$ cat src/rtl/msadc_pkg.sv
`default_nettype none
// +--------------------------------------------------------------------------+
// | Module   : msadc_pkg                                                     |
// | Purpose  : Shared types and default constants for the multi-slope ADC    |
// |            integrator controller: FSM state encoding, switch-drive       |
// |            bundle, default counter/result widths and reference weights.  |
// | Ports    : none (package)                                                |
// | Revision : 1.0 - initial release                                         |
// +--------------------------------------------------------------------------+
package msadc_pkg;

  // Controller states. FINE is only reachable in the fine-rundown build.
  typedef enum logic [2:0] {
    ST_IDLE    = 3'd0,
    ST_RUNUP   = 3'd1,
    ST_RUNDOWN = 3'd2,
    ST_FINE    = 3'd3,
    ST_DONE    = 3'd4
  } state_t;

  // Integrator switch drives, kept together so every update sets all four
  // at once and mutual exclusion follows from the constants below.
  typedef struct packed {
    logic ref_pos;
    logic ref_neg;
    logic fine_pos;
    logic fine_neg;
  } sw_t;

  localparam sw_t SW_OFF  = '{ref_pos: 1'b0, ref_neg: 1'b0, fine_pos: 1'b0, fine_neg: 1'b0};
  localparam sw_t SW_POS  = '{ref_pos: 1'b1, ref_neg: 1'b0, fine_pos: 1'b0, fine_neg: 1'b0};
  localparam sw_t SW_NEG  = '{ref_pos: 1'b0, ref_neg: 1'b1, fine_pos: 1'b0, fine_neg: 1'b0};
  localparam sw_t SW_FPOS = '{ref_pos: 1'b0, ref_neg: 1'b0, fine_pos: 1'b1, fine_neg: 1'b0};
  localparam sw_t SW_FNEG = '{ref_pos: 1'b0, ref_neg: 1'b0, fine_pos: 1'b0, fine_neg: 1'b1};

  localparam int DEF_CNT_W      = 16;
  localparam int DEF_RD_W       = 12;
  localparam int DEF_RD_MAX     = 4000;
  localparam int DEF_RES_W      = 32;
  localparam int DEF_RUNUP_W    = 64;
  localparam int DEF_FINE_RATIO = 16;

endpackage
`default_nettype wire

$ cat src/rtl/msadc_comp_sync.sv
`default_nettype none
// +--------------------------------------------------------------------------+
// | Module   : msadc_comp_sync                                               |
// | Purpose  : Two-flop synchronizer for the asynchronous comparator output. |
// | Ports    : clk1ms  in  system clock                                      |
// |            rst     in  synchronous reset, active-high (flops clear to 0) |
// |            comp    in  asynchronous comparator output                    |
// |            comp_s  out synchronized comparator, 2 clocks of latency      |
// | Revision : 1.0 - initial release                                         |
// +--------------------------------------------------------------------------+
module msadc_comp_sync (
  input  logic clk1ms,
  input  logic rst,
  input  logic comp,
  output logic comp_s
);

  logic r_meta;
  logic r_sync;

  always_ff @(posedge clk1ms) begin
    if (rst) begin
      r_meta <= 1'b0;
      r_sync <= 1'b0;
    end else begin
      r_meta <= comp;
      r_sync <= r_meta;
    end
  end

  assign comp_s = r_sync;

endmodule
`default_nettype wire

$ cat src/rtl/msadc_integ_ctrl.sv
`default_nettype none
// +--------------------------------------------------------------------------+
// | Module   : msadc_integ_ctrl                                              |
// | Purpose  : Multi-slope ADC integrator controller. Drives the reference   |
// |            switches during runup from the comparator, times the coarse   |
// |            (and optionally fine) rundown and emits one signed result per |
// |            conversion with a one-cycle valid strobe.                     |
// | Ports    : clk1ms        in  system clock                                |
// |            rst           in  synchronous reset, active-high              |
// |            start         in  1-cycle conversion start pulse              |
// |            runup         in  runup window                                |
// |            zero          in  integrator zeroing window (abort)           |
// |            comp          in  async comparator (1 = integrator positive)  |
// |            ref_pos/neg   out coarse reference switches (registered)      |
// |            fine_pos/neg  out fine reference switches (registered)        |
// |            result        out signed result, held until next valid        |
// |            result_valid  out 1-cycle strobe with result update           |
// |            overrange     out rundown reached RD_MAX this conversion      |
// |            aborted       out 1-cycle strobe on zero/start abort          |
// | Config   : MSADC_FINE_RUNDOWN_EN enables the fine rundown phase; when    |
// |            undefined, fine switches stay 0 and result is the coarse one. |
// | Revision : 1.0 - initial release                                         |
// +--------------------------------------------------------------------------+
module msadc_integ_ctrl
  import msadc_pkg::*;
#(
  parameter int CNT_W   = DEF_CNT_W,
  parameter int RD_W    = DEF_RD_W,
  parameter int RD_MAX  = DEF_RD_MAX,
  parameter int RUNUP_W = DEF_RUNUP_W,
  parameter int RES_W   = DEF_RES_W
`ifdef MSADC_FINE_RUNDOWN_EN
  ,
  parameter int FINE_RATIO = DEF_FINE_RATIO
`endif
) (
  input  logic                    clk1ms,
  input  logic                    rst,
  input  logic                    start,
  input  logic                    runup,
  input  logic                    zero,
  input  logic                    comp,
  output logic                    ref_pos,
  output logic                    ref_neg,
  output logic                    fine_pos,
  output logic                    fine_neg,
  output logic signed [RES_W-1:0] result,
  output logic                    result_valid,
  output logic                    overrange,
  output logic                    aborted
);

  localparam logic signed [RES_W-1:0] RUNUP_W_S = RES_W'(RUNUP_W);
`ifdef MSADC_FINE_RUNDOWN_EN
  localparam int                      FINE_W       = $clog2(FINE_RATIO);
  localparam logic signed [RES_W-1:0] FINE_RATIO_S = RES_W'(FINE_RATIO);
`endif

  logic w_comp_s;

  state_t                    r_state;
  sw_t                       r_sw;
  logic [CNT_W-1:0]          r_pos_cnt;
  logic [CNT_W-1:0]          r_neg_cnt;
  logic [RD_W-1:0]           r_rd_cnt;
  logic                      r_p;          // comparator polarity at end of runup
  logic                      r_seen_runup; // runup window has opened this conversion
  logic signed [RES_W-1:0]   r_result;
  logic                      r_result_valid;
  logic                      r_overrange;
  logic                      r_aborted;
`ifdef MSADC_FINE_RUNDOWN_EN
  logic [FINE_W-1:0]         r_fine_cnt;
`endif

  msadc_comp_sync u_comp_sync (
    .clk1ms (clk1ms),
    .rst    (rst),
    .comp   (comp),
    .comp_s (w_comp_s)
  );

  // Result datapath: counters are unsigned magnitudes, zero-extended into the
  // signed result width before any arithmetic so no term wraps.
  logic signed [RES_W-1:0] w_neg_ext;
  logic signed [RES_W-1:0] w_pos_ext;
  logic signed [RES_W-1:0] w_rd_ext;
  logic signed [RES_W-1:0] w_coarse;
  logic signed [RES_W-1:0] w_result;

  assign w_neg_ext = $signed({{(RES_W-CNT_W){1'b0}}, r_neg_cnt});
  assign w_pos_ext = $signed({{(RES_W-CNT_W){1'b0}}, r_pos_cnt});
  assign w_rd_ext  = $signed({{(RES_W-RD_W){1'b0}}, r_rd_cnt});
  assign w_coarse  = (w_neg_ext - w_pos_ext) * RUNUP_W_S + (r_p ? w_rd_ext : -w_rd_ext);

`ifdef MSADC_FINE_RUNDOWN_EN
  logic signed [RES_W-1:0] w_fine_ext;
  assign w_fine_ext = $signed({{(RES_W-FINE_W){1'b0}}, r_fine_cnt});
  // Fine reference runs opposite to the coarse rundown, hence the sign flip.
  assign w_result   = w_coarse * FINE_RATIO_S + (r_p ? -w_fine_ext : w_fine_ext);
`else
  assign w_result   = w_coarse;
`endif

  always_ff @(posedge clk1ms) begin
    if (rst) begin
      r_state        <= ST_IDLE;
      r_sw           <= SW_OFF;
      r_pos_cnt      <= '0;
      r_neg_cnt      <= '0;
      r_rd_cnt       <= '0;
      r_p            <= 1'b0;
      r_seen_runup   <= 1'b0;
      r_result       <= '0;
      r_result_valid <= 1'b0;
      r_overrange    <= 1'b0;
      r_aborted      <= 1'b0;
`ifdef MSADC_FINE_RUNDOWN_EN
      r_fine_cnt     <= '0;
`endif
    end else begin
      r_result_valid <= 1'b0;
      r_aborted      <= 1'b0;

      if (start) begin
        // A start outside IDLE kills the conversion in flight and restarts.
        r_aborted    <= (r_state != ST_IDLE);
        r_state      <= ST_RUNUP;
        r_sw         <= SW_OFF;
        r_pos_cnt    <= '0;
        r_neg_cnt    <= '0;
        r_rd_cnt     <= '0;
        r_seen_runup <= 1'b0;
        r_overrange  <= 1'b0;
`ifdef MSADC_FINE_RUNDOWN_EN
        r_fine_cnt   <= '0;
`endif
      end else begin
        case (r_state)
          ST_IDLE: begin
            r_sw <= SW_OFF;
          end

          ST_RUNUP: begin
            if (zero) begin
              r_sw      <= SW_OFF;
              r_aborted <= 1'b1;
              r_state   <= ST_IDLE;
            end else if (runup) begin
              r_seen_runup <= 1'b1;
              // Push the integrator back toward zero each clock.
              if (w_comp_s) begin
                r_sw <= SW_NEG;
                if (r_neg_cnt != '1) r_neg_cnt <= r_neg_cnt + CNT_W'(1);
              end else begin
                r_sw <= SW_POS;
                if (r_pos_cnt != '1) r_pos_cnt <= r_pos_cnt + CNT_W'(1);
              end
            end else begin
              r_sw <= SW_OFF;
              if (r_seen_runup) begin
                r_p     <= w_comp_s;
                r_state <= ST_RUNDOWN;
              end
            end
          end

          ST_RUNDOWN: begin
            if (zero) begin
              r_sw      <= SW_OFF;
              r_aborted <= 1'b1;
              r_state   <= ST_IDLE;
            end else if (w_comp_s != r_p) begin
              // Zero crossing takes priority over the timeout check.
              r_sw <= SW_OFF;
`ifdef MSADC_FINE_RUNDOWN_EN
              r_state <= ST_FINE;
`else
              r_state <= ST_DONE;
`endif
            end else if (r_rd_cnt == RD_W'(RD_MAX)) begin
              r_sw        <= SW_OFF;
              r_overrange <= 1'b1;
              r_state     <= ST_DONE;
            end else begin
              r_sw     <= r_p ? SW_NEG : SW_POS;
              r_rd_cnt <= r_rd_cnt + RD_W'(1);
            end
          end

`ifdef MSADC_FINE_RUNDOWN_EN
          ST_FINE: begin
            // Fine polarity q is the comparator after the crossing, i.e. !p.
            if (zero) begin
              r_sw      <= SW_OFF;
              r_aborted <= 1'b1;
              r_state   <= ST_IDLE;
            end else if (w_comp_s == r_p) begin
              r_sw    <= SW_OFF;
              r_state <= ST_DONE;
            end else if (r_fine_cnt == FINE_W'(FINE_RATIO - 1)) begin
              r_sw    <= SW_OFF;
              r_state <= ST_DONE;
            end else begin
              r_sw       <= r_p ? SW_FPOS : SW_FNEG;
              r_fine_cnt <= r_fine_cnt + FINE_W'(1);
            end
          end
`endif

          ST_DONE: begin
            // zero is ignored here; the finished conversion still reports.
            r_sw           <= SW_OFF;
            r_result       <= w_result;
            r_result_valid <= 1'b1;
            r_state        <= ST_IDLE;
          end

          default: begin
            r_sw    <= SW_OFF;
            r_state <= ST_IDLE;
          end
        endcase
      end
    end
  end

  assign ref_pos      = r_sw.ref_pos;
  assign ref_neg      = r_sw.ref_neg;
  assign fine_pos     = r_sw.fine_pos;
  assign fine_neg     = r_sw.fine_neg;
  assign result       = r_result;
  assign result_valid = r_result_valid;
  assign overrange    = r_overrange;
  assign aborted      = r_aborted;

endmodule
`default_nettype wire

$ cat config.mk
export PLATFORM = ihp-sg13g2
export DESIGN_NAME = msadc_integ_ctrl
export DESIGN_NICKNAME = d
export VERILOG_FILES = /design/src/rtl/msadc_pkg.sv /design/src/rtl/msadc_comp_sync.sv /design/src/rtl/msadc_integ_ctrl.sv
export SDC_FILE = /design/constraint.sdc
export NUM_CORES = 1
export LEC_CHECK = 0
export BUFFER_PORTS_ARGS = -buffer_cell sg13g2_buf_2
export CAP_MARGIN = 20
export CORE_ASPECT_RATIO = 1.5
export CORE_UTILIZATION = 50
export DETAILED_ROUTE_END_ITERATION = 12
export PLACE_DENSITY = 0.7
export SYNTH_ARGS = -nofsm -noshare
export SYNTH_HDL_FRONTEND = slang
export SYNTH_SLANG_ARGS = --single-unit
$ cat constraint.sdc
create_clock -name clk1ms -period 4.6 [get_ports clk1ms]
set_clock_uncertainty 0.1 [all_clocks]
set_input_delay 0.92 -clock clk1ms [delete_from_list [all_inputs] [get_ports clk1ms]]
set_output_delay 0.92 -clock clk1ms [all_outputs]
set_load 0.05 [all_outputs]
* Word level (Yosys, flattened, before mapping)
Index checks and enable logic that the tools add are counted. W data, S select, Z words.
Storage, ports and cells: register bits 90, output and inout port bits 39
Cells by class: add/subtract/negate cells 6, equality and inequality tests 14, multiplexer cells 21, bitwise operators 7, reduce and logical (&&, ||, !) cells 13
Operators with widths (count):
- $add A16 B1 Y16 const B | 2
- $add A23 B32 Y32 | 1
- $mux W32 | 1
- $ne A16 B16 Y1 const B | 2
- $neg A12 Y32 | 1
- $mux W4 | 7
- $mux W3 | 6
- $sub A16 B16 Y17 | 1
- $reduce_and A4 Y1 | 4
- $reduce_and A5 Y1 | 3
- $add A12 B1 Y12 const B | 1
- $eq A12 B12 Y1 const B | 1
- $ne A4 B4 Y1 const B | 3
- $pmux W3 S3 | 1
- $pmux W4 S2 | 1
- $not A1 Y1 | 7
- $ne A3 B3 Y1 const B | 2
- $mux W1 | 5
- $ne A5 B5 Y1 const B | 1
- $reduce_or A2 Y1 | 2
- $eq A3 B1 Y1 const B | 1
- $eq A3 B2 Y1 const B | 1
- $eq A3 B3 Y1 const B | 1
- $logic_not A3 Y1 | 1
- 5 further kinds | 5

* Longest topological paths before layout
Gate-level depths: netlist of run 1.
depth in word-level cells 6, mapped depth 17, depth with buffers taken out 12

* Cells and area by module
A second synthesis of run 1 with hierarchy kept.
Unflattened totals: cell total of the unflattened synthesis 804, area, all modules 10931.5 µm²
By module, submodules not included:
- msadc_integ_ctrl | instances 1, cells each 799, area each 10808.1 µm², sequential area each 3821.1 µm²
- msadc_comp_sync | instances 1, cells each 5, area each 123.4 µm², sequential area each 98.0 µm²

* Worst setup path after synthesis of run 1
OpenSTA, ideal clock, no wires.
path kind in2reg, start point in zero, end point reg r_rd_cnt[11], arrival time 2.337 ns, slack 2.039 ns, stages on the path 13, buffers on the path 3, cells stage by stage or4_1 nand2b_1 nor2b_1 buf_1 and3_1 buf_1 and4_1 and2_1 and3_1 buf_1 nor2b_1 xnor2_1 nor2_1
Between the ends: cells in the longest elaborated chain, start to end 2
RTL lines:
- start, declared | line msadc_integ_ctrl.sv:41 | input logic zero,
- $not A1 Y1 (no line)
- $reduce_and A4 Y1 (no line)
- end signal, assigned | line msadc_integ_ctrl.sv:187 | r_rd_cnt <= r_rd_cnt + RD_W'(1);
- end, declared | line msadc_integ_ctrl.sv:65 | logic [RD_W-1:0] r_rd_cnt;
No other way between the ends. A chain may end at the register's enable or synchronous reset.

* Worst setup path in the final report of run 1
start point reg r_rd_cnt[0], end point reg r_result[21], in the netlist result[21]
Between the ends: cells in the longest elaborated chain, start to end 3
RTL lines:
- $neg A12 Y32 | line msadc_integ_ctrl.sv:94 | assign w_coarse = (w_neg_ext - w_pos_ext) * RUNUP_W_S + (r_p ? w_rd_ext : -w_rd_ext);
- $mux W32 (*) | line msadc_integ_ctrl.sv:94
- $add A23 B32 Y32 (*) | line msadc_integ_ctrl.sv:94
- end signal, assigned | line msadc_integ_ctrl.sv:214 | r_result <= w_result;
- end, declared | line msadc_integ_ctrl.sv:68 | logic signed [RES_W-1:0] r_result;
Every way passes the cells marked *; elsewhere a longest branch is shown, timed or not.

==> summary.txt, run 1 <==
Place
  – Post-DP HPWL: 16,100 microns
  – Number of buffer cells added on primary ports: 42
  – Number of placed cells counting well taps: 901
  – Global placement routability congestion: 0.459

Clock tree
  – Buffer type at the clock tree root: buf_8
  – Clk sink count: 80
  – TritonCTS buffer count: 17
  – Worst-skew pair later-pin latency: 0.29 ns
  – Postcts setup bufs: 0
  – Count of cells resized by post-cts repair: 0
  – # hold bufs at CTS: 0
  – Buffer depth of the longest clock path: 2
  – Clock tree from TritonCTS: built
  – CTS clock-pin slew for the worst setup and hold paths: 0.03 ns
  – Number of H-tree levels: 4

GRT
  – First-pass GRT wire length: 32,800 microns
  – Total routing usage reported by global routing: 0.0816
  – Number of antenna violations at the first check in global routing: 0
  – Vias in the first global route: 5,334
  – Maximum number of pins on one net before global-route repair: 17
  – GR Overflow Total: 0

Worst setup path
  – Arrival time at the worst endpoint: 2.99 ns
  – Required time at the worst-slack endpoint: 4.67 ns
  – Startpoint of the worst register-to-register path: r_rd_cnt[0]
  – Crit. End Element: flop
  – Capture point of the worst reg-to-reg path: result[21]
  – Reg2Reg Setup Slack: 1.68 ns
  – Kind of start point of the critical path: flop
  – Worst Setup Path Type: reg -> reg
  – Crit-path max FO: 7
  – Number of cells traversed by the worst register-to-register path: 13

Detailed routing
  – Total routed wirelength: 20,100 microns
  – Via count normalized by instance count: 5.96
  – Number of remaining DRC errors: 0
  – Count of routing violations after the opening detailed-route iteration: 317
  – First drt pass iteration count: 4
  – Count of nets left with antenna violations after detail routing: 0
  – Vias: 5,474
  – DR WL/cell: 21.9 microns

Status
  – Result of the run: complete, but fails checks
  – Failing checks: max-fanout violations

Die
  – Row count: 48
  – TAP cells: 0
  – Standard cell core area: 22,000 sq um
  – Total I/O pin count: 45
  – Die Span Y: 218 microns
  – Effective utilization at floorplan: 0.507
  – DIE AREA: 34,300 sq um
  – Floorplan die width: 157 microns

Timing
  – Max Clk Rate: 343 MHz
  – Final slew viol count: 0
  – Worst Tran Pin Value: 0.631 ns
  – Period minus WS final: 2.92 ns
  – RSZ-0062 raised after global routing: no
  – Final critical-path share of the clock period: 0.634
  – Setup violations, final: 0
  – Number of hold violations in the final report: 0
  – Headroom to the max-slew limit: 0.748
  – Setup total negative slack: 0 ns
  – Max-fanout violation count: 1

Layout
  – Synth-to-layout area growth: 11.2%
  – Post-Layout Cell Count: 918
  – Antenna diodes: 0
  – Fraction of layout instances using a drive strength above 1: 0.0719
  – Net count reported at finish: 926
  – Layout filler cell count: 1,265

Synth
  – Yosys warning total: 1
  – Average size of a mapped cell: 13.5 sq um
  – Distinct cell type count of the synthesized netlist: 35
  – Top flip-flop cell by instance count after synthesis: dfrbpq_1
  – Area share of the largest cell type after synthesis: 0.351
  – Commonest cells in the synthesized netlist: nor2_1, dfrbpq_1, xnor2_1
  – Number of flip-flops and latches in the synthesized netlist: 80
  – Post-synth top area cell: dfrbpq_1
  – Cells after Synth: 830
  – Main area contributors after synthesis: dfrbpq_1, xnor2_1, nor2_1
  – Seq/Total Area, Yosys: 0.351
  – Area of the mapped netlist: 11,200 sq um
  – Dominant cell by count in the synthesized netlist: nor2_1

Min path
  – Hold worst-path end: u_comp_sync.comp_s
  – Hold path cells: 1
  – Class of the tightest hold or removal check: reg -> reg
  – Launch instance of the worst min-delay path: u_comp_sync.r_meta

Pwr
  – Power Density: 139 nW/um^2
  – Leakage power of the design: 653 nW
  – Maximum resistive drop on vdd: 0.00319 V

Run
  – Max-cap violations: 0
==> logic make-up (layout without fill, tap and decap cells) <==
group                  count (synthesis)  after routing  share of synthesized area
multiplexers                           8              8                     0.0130
flip-flops                            80             80                      0.351
XOR/XNOR                              94             94                      0.122
buffers and inverters                122            130                     0.0815
AND/OR/NAND/NOR                      403            403                      0.320
other                                  2             82                    0.00130
AO/OA/AOI/OAI                        121            121                      0.112
==> metrics by stage <==
step	worst slack [ns]	instance area (sq um)	hold WS, ns	power, W	utilization
5_1_grt	1.40	12400	0.174	0.00177	0.564
6_report	1.68	12400	0.164	0.00173	0.564
4_1_cts	1.66	12400	0.168	0.00174	0.564
3_5_place_dp	1.65	11700	0.150	0.000989	0.530
3_3_place_gp	1.65	11700	0.160	0.000989	0.530
2_1_floorplan	2.04	11800	0.146	0.000981	-
==> registers in the layout (all words and copies together), names as in the netlist, 3 cells and up <==
register and flops:
result 24, r_neg_cnt 16, r_pos_cnt 16, r_rd_cnt 12, r_state 3
==> cell type report <==
| class | instances | area [sq um] | share of cell area |
|---|---|---|---|
| clock buffer | 17 | 749 | 0.0603 |
| inverter | 35 | 191 | 0.0153 |
| multi-input combinational | 626 | 6330 | 0.509 |
| sequential | 80 | 3920 | 0.315 |
| tie | 82 | 595 | 0.0479 |
| timing repair buffer | 78 | 642 | 0.0517 |
==> worst max-delay path, stage by stage (launching register included) <==
cell	delay, ns
dfrbpq_1	0.23
nor4_2	0.29
nand3b_1	0.15
a221oi_1	0.27
nand3_1	0.16
a21o_1	0.13
a21o_2	0.14
a221oi_1	0.36
buf_1	0.21
or3_1	0.15
o21ai_1	0.14
or4_1	0.25
a221oi_1	0.14
nor3_1	0.07
==> how the worst max path moves through the flow <==
stage	depth (start not counted)	to	from	slack (ns)
floorplan	13	r_rd_cnt[11]	zero	2.04
global placement	10	r_neg_cnt[12]	zero	1.65
detailed placement	10	r_neg_cnt[12]	zero	1.65
CTS	13	result[31]	r_rd_cnt[0]	1.66
global route	13	result[31]	r_rd_cnt[0]	1.40
finish	13	result[21]	r_rd_cnt[0]	1.68
==> where the power goes <==
group	switching [W]	total (W)	internal, W
logic	0.0000266	0.0000362	0.00000952
clock network	0.000228	0.000748	0.000520
registers	0.00000127	0.000945	0.000944
==> layout by cell type, fill, tap and decap left out, types with 9 or more instances in the layout <==
master | netlist | layout
nand2_1 | 66 | 66
xor2_1 | 19 | 19
dfrbpq_1 | 80 | 80
nor2_1 | 114 | 114
a22oi_1 | 11 | 11
inv_1 | 35 | 35
buf_16 | 0 | 16
nor4_1 | 10 | 10
nand4_1 | 11 | 11
xnor2_1 | 75 | 75
o21ai_1 | 37 | 37
a21o_1 | 12 | 12
a21oi_1 | 45 | 45
nand3_1 | 37 | 37
buf_2 | 14 | 42
nor3_1 | 36 | 36
nor2b_1 | 32 | 32
buf_1 | 68 | 36
nand2b_1 | 26 | 26
and2_1 | 19 | 19
or3_1 | 9 | 9
a221oi_1 | 15 | 15
tiehi | 1 | 80
or2_1 | 11 | 11
==> metal layers <==
layer / up-vias / routed length, microns / track usage / part of all wire
Metal5: - / 0 / 0 / 0
Metal4: 0 / 893 / 0.000514 / 0.044
Metal3: 133 / 7410 / 0.109 / 0.37
Metal2: 2433 / 11800 / 0.229 / 0.59
Metal1: 2908 / - / - / -
(Power assumes the default switching activity.)
==> inputs of run 2 (changes only) <==
--- a/config.mk
+++ b/config.mk
@@ -10,7 +10,7 @@
 export CORE_ASPECT_RATIO = 1.5
 export CORE_UTILIZATION = 50
 export DETAILED_ROUTE_END_ITERATION = 12
-export PLACE_DENSITY = 0.7
+export PLACE_DENSITY = 0.72
 export SYNTH_ARGS = -nofsm -noshare
 export SYNTH_HDL_FRONTEND = slang
 export SYNTH_SLANG_ARGS = --single-unit
==> constraint.sdc (replaced) <==
create_clock -name clk1ms -period 2.52 [get_ports clk1ms]
set_clock_uncertainty 0.1 [all_clocks]
set_input_delay 0.504 -clock clk1ms [delete_from_list [all_inputs] [get_ports clk1ms]]
set_output_delay 0.504 -clock clk1ms [all_outputs]
set_load 0.05 [all_outputs]
==> run 2 against run 1 <==
  * The flow still finishes with violations (max-fanout violations)
  * Clock power rose by 82%
  * Maximum frequency increased by 22%
  * Routed wire length increased by 3.5%
  * Sequential cell count stayed put
  * Non-clock buffer count grew 65
  * Die area stayed put
  * Worst hold slack improved by 0.0066 ns
  * Combinational power is 98% higher
  * Critical path depth up 2
  * Via count rose by 3.9%
  * Critical endpoint unchanged
  * Largest power group unchanged
  * Highest routed layer unchanged
==> summary.txt, run 2 (synthesized netlist as in run 1, its figures left out) <==
Timing
  – Final critical-path share of the clock period: 0.950 (was 0.634)
  – Number of hold violations in the final report: 0 (unchanged)
  – Worst Tran Pin Value: 0.668 ns (was 0.631 ns)
  – Max Clk Rate: 418 MHz (was 343 MHz)
  – Max-fanout violation count: 1 (unchanged)
  – Fin Hold WS: 0.170 ns (was 0.164 ns)
  – Setup total negative slack: 0 ns (unchanged)
  – Setup violations, final: 0 (unchanged)
  – RSZ-0062 raised after global routing: yes (was no)
  – Final slew viol count: 0 (unchanged)
  – Headroom to the max-slew limit: 0.734 (was 0.748)
  – Period minus WS final: 2.39 ns (was 2.92 ns)

Detailed routing
  – Number of remaining DRC errors: 0 (unchanged)
  – Via count normalized by instance count: 5.79 (was 5.96)
  – First drt pass iteration count: 5 (was 4)
  – Count of routing violations after the opening detailed-route iteration: 280 (was 317)
  – Total routed wirelength: 20,800 microns (was 20,100 microns)
  – DR WL/cell: 21.2 microns (was 21.9 microns)
  – Count of nets left with antenna violations after detail routing: 0 (unchanged)
  – Vias: 5,688 (was 5,474)

Worst setup path
  – Worst Setup Path Type: reg -> reg (unchanged)
  – Max stage delay on crit path: 0.23 ns (was 0.36 ns)
  – Cell Chain, Critical Path: nor4_2 > nand3b_1 > a221oi_1 > buf_2 > a21oi_1 > a21o_1 > a21o_2 > a221oi_1 > buf_2 > buf_2 > o21ai_1 > and2_1 > or4_1 > a221oi_1 > nor3_1 (was nor4_2 > nand3b_1 > a221oi_1 > nand3_1 > a21o_1 > a21o_2 > a221oi_1 > buf_1 > or3_1 > o21ai_1 > or4_1 > a221oi_1 > nor3_1)
  – Kind of start point of the critical path: flop (unchanged)
  – Worst-path cell with the longest stage delay: nor4_2 (was a221oi_1)
  – Crit. End Element: flop (unchanged)
  – Reg2Reg Setup Slack: 0.13 ns (was 1.68 ns)
  – Arrival time at the worst endpoint: 2.47 ns (was 2.99 ns)
  – Required time at the worst-slack endpoint: 2.60 ns (was 4.67 ns)
  – Crit-path max FO: 5 (was 7)

Die
  – Total I/O pin count: 45 (unchanged)
  – DIE AREA: 34,300 sq um (unchanged)
  – Standard cell core area: 22,000 sq um (unchanged)
  – Effective utilization at floorplan: 0.507 (unchanged)
  – Row count: 48 (unchanged)
  – Floorplan die width: 157 microns (unchanged)
  – Die Span Y: 218 microns (unchanged)
  – TAP cells: 0 (unchanged)

GRT
  – Maximum number of pins on one net before global-route repair: 17 (unchanged)
  – Number of antenna violations at the first check in global routing: 0 (unchanged)
  – Vias in the first global route: 5,393 (was 5,334)
  – Total routing usage reported by global routing: 0.0824 (was 0.0816)
  – GR Overflow Total: 0 (unchanged)
  – First-pass GRT wire length: 33,100 microns (was 32,800 microns)

Layout
  – Leading cell types in the layout, fill and taps excluded: nor2_1, buf_1, tiehi (was nor2_1, dfrbpq_1, tiehi)
  – Net count reported at finish: 991 (was 926)
  – Synth-to-layout area growth: 16.4% (was 11.2%)
  – Post-Layout Cell Count: 983 (was 918)
  – Fraction of layout instances using a drive strength above 1: 0.0926 (was 0.0719)
  – Multi-input combinational cell area: 6380 sq um (was 6330 sq um)
  – Largest register FFs: 24 (unchanged)
  – Final core occ: 0.590 (was 0.564)
  – Layout filler cell count: 1,238 (was 1,265)
  – Leading cell type in the layout, fill and taps excluded: nor2_1 (unchanged)
  – Storage element area: 3930 sq um (was 3920 sq um)
  – Antenna diodes: 0 (unchanged)

Clock tree
  – Clock tree from TritonCTS: built (unchanged)
  – TritonCTS buffer count: 17 (unchanged)
  – Buffer depth of the longest clock path: 2 (unchanged)
  – Clk sink count: 80 (unchanged)
  – CTS clock-pin slew for the worst setup and hold paths: 0.03 ns (about the same)
  – Number of H-tree levels: 4 (unchanged)
  – Worst-skew pair later-pin latency: 0.30 ns (was 0.29 ns)
  – Buffer type at the clock tree root: buf_8 (unchanged)

Pwr
  – Power Density: 243 nW/um^2 (was 139 nW/um^2)
  – Internal power component: 0.00269 W (was 0.00147 W)
  – Leakage power of the design: 621 nW (was 653 nW)
  – Maximum resistive drop on vdd: 0.00572 V (was 0.00319 V)
  – Sequential share of power: 0.546 (about the same)
  – Clock Power Share: 0.431 (was 0.433)
  – Power spent charging and discharging nets: 0.000466 W (was 0.000256 W)
  – Share of power burned in combinational logic: 0.023 (was 0.021)
  – Sw Ratio: 0.148 (about the same)

Place
  – Number of placed cells counting well taps: 945 (was 901)
  – Global placement routability congestion: 0.466 (was 0.459)
  – Number of buffer cells added on primary ports: 42 (unchanged)
  – Post-DP HPWL: 16,500 microns (was 16,100 microns)

Min path
  – Class of the tightest hold or removal check: reg -> reg (unchanged)

Run
  – Max-cap violations: 0 (unchanged)

Status
  – Failing checks: max-fanout violations (unchanged)
  – Result of the run: complete, but fails checks (unchanged)
## run 2: cell types whose count changed in the layout (fill, tap and decap cells not counted), sizes merged
cell | before | now
buf | 95 | 160
## run 2: through the flow
stage	cell area (sq um)	worst slack (ns)	power, W
2_1_floorplan	11800	0.144	0.00179
5_1_grt	13000	-0.0451	0.00324
6_report	13000	0.126	0.00316
4_1_cts	12800	0.0144	0.00318
3_3_place_gp	12000	0.0426	0.00181
3_5_place_dp	12000	-0.00262	0.00181
## run 2: critical path: cells and delay by family (launching register included)
family	cells	cell delay (ns)
AO/OA/AOI/OAI	7	0.88
AND/OR/NAND/NOR	5	0.75
buffers and inverters	3	0.36
flip-flops	1	0.18
## run 2: power by group through the flow
| stage | Sequential (W) | Combinational [W] | Clock (W) |
|---|---|---|---|
| floorplan | 0.00174 | 0.0000510 | 0 |
| global placement | 0.00174 | 0.0000658 | 0 |
| detailed placement | 0.00174 | 0.0000661 | 0 |
| CTS | 0.00172 | 0.0000668 | 0.00139 |
| global route | 0.00172 | 0.0000809 | 0.00144 |
| finish | 0.00173 | 0.0000717 | 0.00136 |
## run 2: worst paths after layout
check                           from            endpoint  depth (start not counted)
hold reg to reg   u_comp_sync.r_meta  u_comp_sync.comp_s                          1
hold / removal    u_comp_sync.r_meta  u_comp_sync.comp_s                          1
setup / recovery         r_rd_cnt[5]          result[21]                         15
setup reg to reg         r_rd_cnt[5]          result[21]                         15
## run 2: final cells by class
cell class / instances / share of cell area
tie cells: 82 / 0.0458
inverters: 35 / 0.0146
flip-flops and latches: 80 / 0.302
multi-input cells: 626 / 0.491
repair buffers: 143 / 0.0894
clock buffers: 17 / 0.0576
## run 2: repair_timing
| action | 4_1_cts | 5_1_grt |
|---|---|---|
| gates cloned | 0 | 0 |
| setup buffers | 2 | 19 |
| hold buffers | 0 | 0 |
| gates resized for setup | 0 | 19 |
| pin swaps | 1 | 30 |
| setup endpoints to repair | 1 | 10 |
## run 2: metal layers
metal / wire length (microns) / part of all wire / vias to the layer above / GRT usage
Metal1: - / - / 3041 / -
Metal2: 12200 / 0.59 / 2518 / 0.233
Metal3: 7780 / 0.37 / 129 / 0.108
Metal4: 799 / 0.038 / 0 / 0
Metal5: 0 / 0 / - / 0
==> inputs of run 3 (changes only) <==
--- a/config.mk
+++ b/config.mk
@@ -10,7 +10,7 @@
 export CORE_ASPECT_RATIO = 1.5
 export CORE_UTILIZATION = 50
 export DETAILED_ROUTE_END_ITERATION = 12
-export PLACE_DENSITY = 0.72
+export PLACE_DENSITY = 0.71
 export SYNTH_ARGS = -nofsm -noshare
 export SYNTH_HDL_FRONTEND = slang
 export SYNTH_SLANG_ARGS = --single-unit
==> run 3 against run 2 <==
  * The flow still finishes with violations (max-fanout violations)
  * Sequential share of layout area about the same
  * Via count grew 1.0%
  * Clock power hardly changed
  * Final cell count unchanged
  * Global-route usage up 0.061 points
  * Non-clock buffer count unchanged
  * Worst hold slack got worse by 0.0052 ns
  * Setup slack gained 0.0038 ns
  * Critical path depth did not move
  * Maximum frequency up 0.16%
  * Sequential power about the same
  * Critical path type unchanged
  * Largest cell class unchanged
==> summary.txt, run 3 (synthesized netlist as in run 1, its figures left out) <==
Clock tree
  – Buffer type at the clock tree root: buf_8 (unchanged)
  – Worst-skew pair later-pin latency: 0.31 ns (was 0.30 ns)
  – Clk sink count: 80 (unchanged)
  – Number of H-tree levels: 4 (unchanged)
  – # hold bufs at CTS: 0 (unchanged)
  – Clock tree from TritonCTS: built (unchanged)
  – Buffer depth of the longest clock path: 2 (unchanged)
  – TritonCTS buffer count: 17 (unchanged)
  – CTS clock-pin slew for the worst setup and hold paths: 0.03 ns (about the same)

Status
  – Failing checks: max-fanout violations (unchanged)
  – Result of the run: complete, but fails checks (unchanged)

Run
  – Max-cap violations: 0 (unchanged)

Worst setup path
  – Kind of start point of the critical path: flop (unchanged)
  – Cell Chain, Critical Path: nand2b_1 > a221oi_1 > buf_2 > o21ai_1 > o21ai_1 > buf_1 > nand2_1 > xnor2_1 > o21ai_1 > nand3_1 > buf_4 > nor4_2 > and4_1 > or4_1 > nand3_1 (was nor4_2 > nand3b_1 > a221oi_1 > buf_2 > a21oi_1 > a21o_1 > a21o_2 > a221oi_1 > buf_2 > buf_2 > o21ai_1 > and2_1 > or4_1 > a221oi_1 > nor3_1)
  – Worst Setup Path Type: reg -> reg (unchanged)
  – Arrival time at the worst endpoint: 2.47 ns (about the same)
  – Crit path max-delay family: simple AND/OR/NAND/NOR gates (was compound AO/OA/AOI/OAI gates)
  – Worst-path cell with the longest stage delay: a221oi_1 (was nor4_2)
  – Max stage delay on crit path: 0.22 ns (was 0.23 ns)
  – Crit-path max FO: 5 (unchanged)
  – Crit. End Element: flop (unchanged)
  – Required time at the worst-slack endpoint: 2.60 ns (about the same)
  – Most repeated library cell on the critical path: o21ai_1
  – Worst path buffer plus inverter count: 3 (unchanged)

GRT
  – Vias in the first global route: 5,456 (was 5,393)
  – Number of antenna violations at the first check in global routing: 0 (unchanged)
  – GR Overflow Total: 0 (unchanged)
  – Maximum number of pins on one net before global-route repair: 17 (unchanged)
  – Total routing usage reported by global routing: 0.0830 (was 0.0824)
  – First-pass GRT wire length: 33,500 microns (was 33,100 microns)

Timing
  – Period minus WS final: 2.39 ns (about the same)
  – Headroom to the max-slew limit: 0.865 (was 0.734)
  – Worst Tran Pin Value: 0.339 ns (was 0.668 ns)
  – Final slew viol count: 0 (unchanged)
  – Max Clk Rate: 418 MHz (about the same)
  – Setup violations, final: 0 (unchanged)
  – RSZ-0062 raised after global routing: yes (unchanged)
  – Number of hold violations in the final report: 0 (unchanged)
  – Max-fanout violation count: 1 (unchanged)
  – Post-route setup slack: 0.130 ns (was 0.126 ns)
  – Final critical-path share of the clock period: 0.948 (was 0.950)

Place
  – Post-DP HPWL: 16,400 microns (was 16,500 microns)
  – Placement Setup Slack: -0.0566 ns (was -0.00262 ns)
  – Number of buffer cells added on primary ports: 42 (unchanged)
  – Instance area at placement: 12,000 sq um (about the same)
  – Global placement routability congestion: 0.448 (was 0.466)

Die
  – Floorplan die width: 157 microns (unchanged)
  – Die Span Y: 218 microns (unchanged)
  – DIE AREA: 34,300 sq um (unchanged)
  – Row count: 48 (unchanged)
  – TAP cells: 0 (unchanged)
  – Effective utilization at floorplan: 0.507 (unchanged)
  – Standard cell core area: 22,000 sq um (unchanged)
  – Total I/O pin count: 45 (unchanged)

Layout
  – Leading cell types in the layout, fill and taps excluded: nor2_1, buf_1, dfrbpq_1, tiehi, xnor2_1 (was nor2_1, buf_1, tiehi)
  – Leading cell type in the layout, fill and taps excluded: nor2_1 (unchanged)
  – Net count reported at finish: 991 (unchanged)
  – Final standard cell area without fillers: 13,000 sq um (about the same)
  – Synth-to-layout area growth: 16.3% (was 16.4%)
  – Layout filler cell count: 1,266 (was 1,238)
  – Final core occ: 0.590 (about the same)
  – Fraction of layout instances using a drive strength above 1: 0.0946 (was 0.0926)
  – Antenna diodes: 0 (unchanged)
  – Largest register FFs: 24 (unchanged)

Detailed routing
  – First drt pass iteration count: 5 (unchanged)
  – Via count normalized by instance count: 5.85 (was 5.79)
  – DR WL/cell: 21.3 microns (was 21.2 microns)
  – Count of nets left with antenna violations after detail routing: 0 (unchanged)
  – Vias: 5,746 (was 5,688)
  – Number of remaining DRC errors: 0 (unchanged)
  – Total routed wirelength: 21,000 microns (was 20,800 microns)
  – Count of routing violations after the opening detailed-route iteration: 301 (was 280)

Pwr
  – Leakage power of the design: 619 nW (was 621 nW)
  – Maximum resistive drop on vdd: 0.0130 V (was 0.00572 V)
  – Power Density: 243 nW/um^2 (about the same)
  – Final total power: 0.00316 W (about the same)

Min path
  – Class of the tightest hold or removal check: reg -> reg (unchanged)
[run 3: changes by cell type in the layout (fill, tap and decap cells not counted), moves of 2 or more]
cell,previous run,this run
dfrbpq_1,76,80
nor2b_2,3,1
dfrbpq_2,4,0
buf_4,0,2
buf_2,51,53
nor2b_1,29,31
buf_8,3,1
nor2_1,114,111
nor2_2,0,3
buf_1,90,88
[run 3: final timing paths]
kind,end,startpoint,cells past startpoint,slack (ns)
min reg2reg,u_comp_sync.comp_s,u_comp_sync.r_meta,1,0.17
max,result[22],r_pos_cnt[1],15,0.13
max reg2reg,result[22],r_pos_cnt[1],15,0.13
min,u_comp_sync.comp_s,u_comp_sync.r_meta,1,0.17
[run 3: final cells by class]
type	instances	area (sq um)	area share
Multi-Input combinational cell	626	6400	0.492
Timing Repair Buffer	143	1150	0.0883
Clock buffer	17	749	0.0576
Inverter	35	191	0.0147
Tie cell	82	595	0.0458
Sequential cell	80	3920	0.301
[run 3: stage by stage]
stage,hold slack (ns),std cells,setup TNS (ns)
after floorplan,0.146,910,0
after global placement,0.160,940,-0.00591
after detailed placement,0.160,940,-0.131
after CTS,0.170,962,0
after global routing,0.171,983,-0.117
final,0.165,983,0
[run 3: timing repair]
item	CTS	global route
resized for setup	1	19
pin swaps	3	30
endpoints found under the setup margin	3	11
setup buffers	5	21
[run 3: power breakdown]
group	switching (W)	total (W)	internal, W
sequential	0.00000211	0.00173	0.00172
combinational	0.0000509	0.0000720	0.0000210
clock	0.000410	0.00136	0.000950
[run 3: per-layer routing]
metal | vias up | global-route usage | wire, microns | share of wire
Metal1 | 3039 | - | - | -
Metal2 | 2534 | 0.232 | 12100 | 0.58
Metal3 | 171 | 0.111 | 7980 | 0.38
Metal4 | 2 | 0.000642 | 912 | 0.044
Metal5 | - | 0 | 3 | 0.00014
